**src/rtl/dafx_amplitude_monitor.sv**
```systemverilog
// rtl/dafx_amplitude_monitor.sv - DAFX ADC/DAC signed min/max tracker with sticky clip interrupts
module dafx_amplitude_monitor #(
   parameter int AUDIO_WIDTH_C    = 24,
   parameter int CLIP_LEVEL_C     = 2**23 - 2**19,
   parameter int CLIP_CNT_WIDTH_C = 16
) (
   input  logic                        clk,
   input  logic                        rst,
   input  logic                        adc_valid,
   input  logic [AUDIO_WIDTH_C-1:0]    adc_left,
   input  logic [AUDIO_WIDTH_C-1:0]    adc_right,
   input  logic                        dac_valid,
   input  logic [AUDIO_WIDTH_C-1:0]    dac_left,
   input  logic [AUDIO_WIDTH_C-1:0]    dac_right,
   input  logic                        cmd_clear_amplitude,
   input  logic                        cmd_clear_irq_0,
   input  logic                        cmd_clear_irq_1,
   output logic [AUDIO_WIDTH_C-1:0]    sr_cir_min_adc_amplitude,
   output logic [AUDIO_WIDTH_C-1:0]    sr_cir_max_adc_amplitude,
   output logic [AUDIO_WIDTH_C-1:0]    sr_cir_min_dac_amplitude,
   output logic [AUDIO_WIDTH_C-1:0]    sr_cir_max_dac_amplitude,
   output logic                        irq_0,
   output logic                        irq_1,
   output logic [CLIP_CNT_WIDTH_C-1:0] adc_clip_count,
   output logic [CLIP_CNT_WIDTH_C-1:0] dac_clip_count
);

   localparam int W = AUDIO_WIDTH_C;
   localparam int C = CLIP_CNT_WIDTH_C;

   // Threshold widened by one bit so it compares against the widened magnitude.
   localparam logic [W:0] CLIP_LEVEL_W = (W+1)'(CLIP_LEVEL_C);

   typedef enum logic {
      ST_EMPTY    = 1'b0,
      ST_TRACKING = 1'b1
   } track_state_t;

   function automatic logic [W-1:0] smin(input logic [W-1:0] a, input logic [W-1:0] b);
      return ($signed(a) < $signed(b)) ? a : b;
   endfunction

   function automatic logic [W-1:0] smax(input logic [W-1:0] a, input logic [W-1:0] b);
      return ($signed(a) > $signed(b)) ? a : b;
   endfunction

   // Magnitude is taken one bit wider so the most negative code yields 2**(W-1) and clips.
   function automatic logic is_clip(input logic [W-1:0] x);
      logic [W:0] ext;
      logic [W:0] mag;
      ext = {x[W-1], x};
      mag = ext[W] ? -ext : ext;
      return mag >= CLIP_LEVEL_W;
   endfunction

   // Index 0 is the ADC path, index 1 the DAC path.
   logic         path_valid [2];
   logic [W-1:0] path_left  [2];
   logic [W-1:0] path_right [2];
   logic         path_clr_irq [2];

   assign path_valid[0]   = adc_valid;
   assign path_left[0]    = adc_left;
   assign path_right[0]   = adc_right;
   assign path_clr_irq[0] = cmd_clear_irq_0;
   assign path_valid[1]   = dac_valid;
   assign path_left[1]    = dac_left;
   assign path_right[1]   = dac_right;
   assign path_clr_irq[1] = cmd_clear_irq_1;

   for (genvar p = 0; p < 2; p++) begin : path_g
      track_state_t state_q, state_d;
      logic [W-1:0] min_q, min_d;
      logic [W-1:0] max_q, max_d;
      logic         irq_q, irq_d;
      logic [C-1:0] cnt_q, cnt_d;

      // Next-state for min/max tracking; a clear forces EMPTY so a same-cycle sample starts afresh.
      always_comb begin
         track_state_t eff_state;
         logic [W-1:0] pair_min;
         logic [W-1:0] pair_max;
         state_d   = state_q;
         min_d     = min_q;
         max_d     = max_q;
         eff_state = state_q;
         pair_min  = smin(path_left[p], path_right[p]);
         pair_max  = smax(path_left[p], path_right[p]);
         if (cmd_clear_amplitude) begin
            state_d   = ST_EMPTY;
            eff_state = ST_EMPTY;
            min_d     = '0;
            max_d     = '0;
         end
         if (path_valid[p]) begin
            state_d = ST_TRACKING;
            if (eff_state == ST_EMPTY) begin
               min_d = pair_min;
               max_d = pair_max;
            end else begin
               min_d = smin(min_q, pair_min);
               max_d = smax(max_q, pair_max);
            end
         end
      end

      // Sticky clip interrupt and saturating counter; a clip in the clear cycle wins over the clear.
      always_comb begin
         irq_d = irq_q;
         cnt_d = cnt_q;
         if (path_clr_irq[p]) begin
            irq_d = 1'b0;
            cnt_d = '0;
         end
         if (path_valid[p] && (is_clip(path_left[p]) || is_clip(path_right[p]))) begin
            irq_d = 1'b1;
            if (cnt_d != {C{1'b1}}) begin
               cnt_d = cnt_d + C'(1);
            end
         end
      end

      // State register; reset drops any sample presented in the same cycle.
      always_ff @(posedge clk) begin
         if (rst) begin
            state_q <= ST_EMPTY;
            min_q   <= '0;
            max_q   <= '0;
            irq_q   <= 1'b0;
            cnt_q   <= '0;
         end else begin
            state_q <= state_d;
            min_q   <= min_d;
            max_q   <= max_d;
            irq_q   <= irq_d;
            cnt_q   <= cnt_d;
         end
      end
   end

   assign sr_cir_min_adc_amplitude = path_g[0].min_q;
   assign sr_cir_max_adc_amplitude = path_g[0].max_q;
   assign sr_cir_min_dac_amplitude = path_g[1].min_q;
   assign sr_cir_max_dac_amplitude = path_g[1].max_q;
   assign irq_0                    = path_g[0].irq_q;
   assign irq_1                    = path_g[1].irq_q;
   assign adc_clip_count           = path_g[0].cnt_q;
   assign dac_clip_count           = path_g[1].cnt_q;

endmodule
```
**config.mk**
```make
export PLATFORM = ihp-sg13g2
export DESIGN_NAME = dafx_amplitude_monitor
export DESIGN_NICKNAME = d
export VERILOG_FILES = /design/src/rtl/dafx_amplitude_monitor.sv
export SDC_FILE = /design/constraint.sdc
export NUM_CORES = 1
export LEC_CHECK = 0
export BUFFER_PORTS_ARGS = -buffer_cell sg13g2_buf_2
export CAP_MARGIN = 20
export CORE_MARGIN = 30
export CORE_UTILIZATION = 49
export CTS_BUF_LIST = sg13g2_buf_16
export CTS_CLUSTER_SIZE = 4
export DETAILED_ROUTE_END_ITERATION = 10
export PLACE_DENSITY = 0.7
export SLEW_MARGIN = 20
export SYNTH_ARGS = -nofsm -noshare
export SYNTH_HDL_FRONTEND = slang
export SYNTH_SLANG_ARGS = --single-unit
export TNS_END_PERCENT = 10
```
**constraint.sdc**
```tcl
create_clock -name clk -period 3.22 [get_ports clk]
set_clock_uncertainty 0.1 [all_clocks]
set_input_delay 0.161 -clock clk [delete_from_list [all_inputs] [get_ports clk]]
set_output_delay 0.161 -clock clk [all_outputs]
set_load 0.01 [all_outputs]
```
# ---- Yosys cells after proc, flatten, opt, wreduce, memory -nomap -nowiden
# Index checks and enable logic that the tools add are counted.
# Widths: inputs -> output; s select.
dict set report totals {
  output_inout_bits 130
  in_bits 103
  mem_bits_ro 0
  latch_bits 0
  mem_count 0
  mem_bits_rw 0
  word_cells 81
  reg_bits 132
}
dict set report classes {
  n_lt_le_gt_ge 12
  n_bitwise 0
  shifts 0
  n_eq_ne 6
  n_div 0
  mux 35
  reduce_logical 12
  add_sub_neg 6
  n_mul 0
}
# cell n
set ops {}
lappend ops {{$mux 24} 17}
lappend ops {{$ge 25x23->1 const B} 4}
lappend ops {{$mux 25} 4}
lappend ops {{$neg 25->25} 4}
lappend ops {{$gt 24x24->1} 4}
lappend ops {{$lt 24x24->1} 4}
lappend ops {{$mux 16} 6}
lappend ops {{$add 16x1->16 const B} 2}
lappend ops {{$ne 16x16->1 const B} 2}
lappend ops {{$ne 3x3->1 const B} 4}
lappend ops {{$mux 1} 8}
lappend ops {{$reduce_and 2->1} 4}
lappend ops {{$reduce_bool 2->1} 4}
lappend ops {{$logic_and 1x1->1} 2}
lappend ops {{$logic_or 1x1->1} 2}

# ---- Depth between registers and ports, before layout
dict set report depth {
  ltp_word 6
  ltp_mapped 22
}

# ---- Worst setup path before layout
# Ideal clock, no wire load.
dict set report synth_timing {
  kind {input -> register}
  startpoint {in adc_right[11]}
  endpoint {reg path_g[0].max_q[13] (netlist: sr_cir_max_adc_amplitude[13])}
  required_ps 3001
  setup_slack_ps 556
  n_path_buf 8
  t_arrival_ps 2445
  stages 22
  path_cell_list {buf_4 nand2b_1 nand3_1 or4_1 a21oi_2 a21o_1 buf_4 a21o_1 buf_2 buf_4 buf_8 mux2_1 a22oi_1 nand4_1 nor4_1 a21oi_1 buf_4 and2_1 a21o_1 buf_4 buf_8 a21o_1}
}
dict set report synth_between {
  elab_chain_len 5
  word_cells_on_any_way 8
  cone_classes {2 x order compare; 1 x eq/ne; 4 x mux; 1 x reduce/logical}
}
# element line_no
set synth_rtl {}
lappend synth_rtl {{start: declaration} 11} ;# input logic [AUDIO_WIDTH_C-1:0] adc_right,
lappend synth_rtl {{$gt 24x24->1} 44} ;# return ($signed(a) > $signed(b)) ? a : b;
lappend synth_rtl {{$mux 24 (*)} 44}
lappend synth_rtl {{$gt 24x24->1 or $mux 24 (tied branches)} 44}
lappend synth_rtl {{$ne 3x3->1 (no line) or $mux 24 (tied branches)} n/a}
lappend synth_rtl {{$reduce_and 2->1 (no line) or $mux 24 (tied branches)} n/a}
lappend synth_rtl {{end signal: assignment} 134} ;# max_q <= max_d;
lappend synth_rtl {{end: declaration} 74} ;# logic [W-1:0] max_q, max_d;
# Every way passes the cells marked *; elsewhere a longest branch is shown, timed or not. The select of a mux whose other input is x is not followed.
# A chain may end at the register's enable or synchronous reset.

# ---- Worst setup path in the final report
dict set report layout_timing {
  startpoint {in adc_left[23]}
  endpoint {reg path_g[0].max_q[17] (netlist: sr_cir_max_adc_amplitude[17])}
}
dict set report layout_between {
  elab_chain_len 5
  word_cells_on_any_way 8
  cone_classes {2 x order compare; 1 x eq/ne; 4 x mux; 1 x reduce/logical}
}
# element line_no
set layout_rtl {}
lappend layout_rtl {{start: declaration} 10} ;# input logic [AUDIO_WIDTH_C-1:0] adc_left,
lappend layout_rtl {{$gt 24x24->1} 44}
lappend layout_rtl {{$mux 24 (*)} 44}
lappend layout_rtl {{$gt 24x24->1 or $mux 24 (tied branches)} 44}
lappend layout_rtl {{$ne 3x3->1 (no line) or $mux 24 (tied branches)} n/a}
lappend layout_rtl {{$reduce_and 2->1 (no line) or $mux 24 (tied branches)} n/a}
# Marked as above.

==> impl_results.md <==
* Metal3 WL at 26.35 mm
* First-pass GRT wire length at around 94 mm
* Synth Area per Inst at 13.13 um^2
* FF-to-FF Start: sr_cir_max_dac_amplitude[15]
* Crit path from: adc_left[23]
* H-tree depth at 5
* Hold Crit Class: in -> reg
* Routed len/inst at 29.48 um
* Crit path capture type: flop
* Post-synthesis cell area at 0.02339 mm^2
* Total wire length at 62.85 mm
* RSZ-0062 raised after global routing: yes
* Diode count at 0
* Post-synth cell types at 40
* #FFs+latches synth at 132
* # setup viols final at 0
* Initial DRT Pass Iterations at 5
* Synth top area cells: dfrbpq_1 (28%), mux2_1 (8.1%), a21o_1 (5.4%)
* Most frequent cells after synthesis: nand2_1 (170), inv_1 (139), dfrbpq_1 (132)
* Top-count cell post-synth: nand2_1
* Post-DP HPWL at between 50 and 60 mm
* Top fanout value on the critical path at 8
* Area of the multi-input gates at around 0.014 mm^2
* Data required, critical path at 3.29 ns
* Max cap viols at 0
* Die width at 278.5 um
* DRT Metal2 WL at 31.49 mm
* Row count at 57
* All-Layer GR Usage at 10.41%
* Metal4 wire length at 4.926 mm
* Most used DFF post-synth: dfrbpq_1
* Tmin final at 3.110 ns
* 1st-iter DRT viols at 1007
* Pwr dens at 235.3 mW/mm^2
* Share of cells above drive strength 1 at between 15 and 20%
* R2R setup slack at 1.08 ns
* YS warnings at 1
* Final hold viol count at 0
* Slew @ Worst Pin at around 0.4 ns
* Clock Path Buffers at 3
* Yosys top cell area share at roughly 28%
* DIE AREA at 0.07756 mm^2
* Die Y at approximately 280 um
* Vias in the first global route at 13.29k
* CP Class: in -> reg
* RR Endpoint: sr_cir_max_dac_amplitude[5]
* Period utilization at 96.58%
* Yosys top cell by area: dfrbpq_1
* Root Driver: buf_16
* Layout Utilization at 59.15%
* CTS tree: built
* Nets at 2233
* Vias at 13.73k
* Clock tree sinks at about 130
* Post-synthesis sequential area ratio at 27.65%
* TritonCTS Buffers at 49
* Max-fanout violation count at 1
* Antenna-violating nets left at 0
* Failing checks: max-fanout violations
* Slew margin rel. at 83.99%
* Post-synthesis cell count at around 1.8k
* Worst Reg-to-Reg Cells at 12
* Total gr overflow at 0
* Outcome: finished, violations left
* Synth-to-layout area growth at 18.74%
* Tapcell count at 0
* I/O Pins at about 230
* Hold Path Depth at 3
* P_leak at 1351 nW
* Core area at 0.04695 mm^2
* Pin count of the biggest net entering global routing at 17
* GPL Wtd Cong at between 0.5 and 0.6
* CP endpoint: sr_cir_max_adc_amplitude[17]
* Placed insts at roughly 2.1k
* Final cell count without fillers at 2132
* Register area at 0.006467 mm^2
* Max-slew violation count at 0
* DR vias/cell at 6.441
* Critical path startpoint category: primary input
* Peak Freq at 321.6 MHz
* Number of port buffers at 232
* Clock slew at reported path FFs at 0.02 ns
* Critical Path AT at 3.18 ns
* Clock Latency Late Sink at about 0.29 ns
* Filler cell count at approximately 2.7k
* Initial antenna violation count at 0
* Initial Util at between 40% and 50%
* Worst vdd ir at 18.97 mV
* DRC at 0
==> logic make-up after synthesis <==
| family | count (synthesis) | synth area share, % |
|---|---|---|
| buf+inv | 377 | 13.81 |
| other cells | 1 | 0.03103 |
| compound gates | 439 | 20.38 |
| simple gates | 638 | 24.38 |
| xor+xnor | 89 | 5.523 |
| flops | 132 | 27.65 |
| mux | 105 | 8.230 |
==> cell type report <==
class / instances / share of cell area (%)
tie cells: 132 / 3.449
clock inverters: 4 / 0.07839
clock buffers: 49 / 8.002
multi-input cells: 1271 / 49.30
flip-flops and latches: 132 / 23.28
repair buffers: 402 / 13.06
inverters: 142 / 2.829
==> stage by stage <==
step / power (mW) / setup slack, ns / hold WS [ns] / cell area (um^2) / TNS [ns]
6_report: 6.535 / 0.1102 / 0.06439 / 27770 / 0
5_1_grt: 6.749 / -0.01654 / 0.04947 / 27770 / -0.02234
4_1_cts: 6.532 / 0.07849 / 0.02480 / 27660 / 0
3_5_place_dp: 3.524 / 0.03177 / 0.1946 / 25360 / 0
3_3_place_gp: 3.498 / 0.09343 / 0.1908 / 25360 / 0
2_1_floorplan: 3.247 / 0.5558 / 0.1951 / 24340 / 0
==> flip-flops by register name (all words and copies together) (netlist names) <==
name                      flops
adc_clip_count               16
irq_1                         1
sr_cir_min_dac_amplitude     24
sr_cir_max_dac_amplitude     24
sr_cir_min_adc_amplitude     24
irq_0                         1
sr_cir_max_adc_amplitude     24
dac_clip_count               16
path_g.state_q                2
==> report_power, final <==
part | switching [mW] | internal (mW) | total, mW
logic | 0.629 | 0.506 | 1.14
registers | 0.0683 | 2.34 | 2.40
clock network | 0.789 | 2.20 | 2.99
==> timing repair <==
| item | CTS | global route |
|---|---|---|
| setup endpoints to repair | 0 | 21 |
| hold endpoints to repair | 4 | 0 |
| setup buffers | 0 | 10 |
| hold buffers | 3 | 0 |
| resized for setup | 0 | 9 |
==> cell usage in the layout (no fill, tap or decap), types with 21 or more instances in the layout <==
cell,count
nand4_1,25
and2_1,21
buf_16,49
nand3_1,46
dfrbpq_1,132
nor4_1,38
nor3_1,40
buf_2,259
xor2_1,28
a21oi_1,108
nand2b_1,59
a221oi_1,61
buf_1,122
inv_1,143
o21ai_1,130
nand2_1,170
xnor2_1,61
tiehi,132
nor2b_1,45
nor2_1,117
a22oi_1,35
a21o_1,98
mux2_1,104
==> critical path, cell delays in order <==
cell	delay (ns)
dlygate4sd3_1	0.38
buf_2	0.09
inv_1	0.07
nor2_1	0.09
a221oi_1	0.13
nand4_1	0.19
a21o_2	0.20
nand2_1	0.08
buf_8	0.11
buf_1	0.17
mux2_1	0.23
a22oi_1	0.13
nand4_1	0.20
nor4_1	0.16
buf_1	0.13
a21oi_1	0.09
buf_2	0.13
buf_2	0.14
a221oi_1	0.17
a21o_1	0.11
==> how the worst min path moves through the flow <==
| stage | startpoint | endpoint | slack, ns |
|---|---|---|---|
| floorplan | adc_left[23] | sr_cir_max_adc_amplitude[23] | 0.20 |
| global placement | dac_clip_count[15] | dac_clip_count[15] | 0.19 |
| detailed placement | dac_clip_count[15] | dac_clip_count[15] | 0.19 |
| CTS | adc_right[23] | sr_cir_max_adc_amplitude[23] | 0.02 |
| global route | adc_right[23] | sr_cir_max_adc_amplitude[23] | 0.05 |
| finish | adc_right[23] | sr_cir_max_adc_amplitude[23] | 0.06 |
==> layer usage <==
| metal | share of wire, % | GRT usage (%) |
|---|---|---|
| Metal2 | 50 | 26.71 |
| Metal3 | 42 | 15.59 |
| Metal4 | 7.8 | 0.5720 |
| Metal5 | 0.14 | 0 |
(Power assumes the default switching activity.)
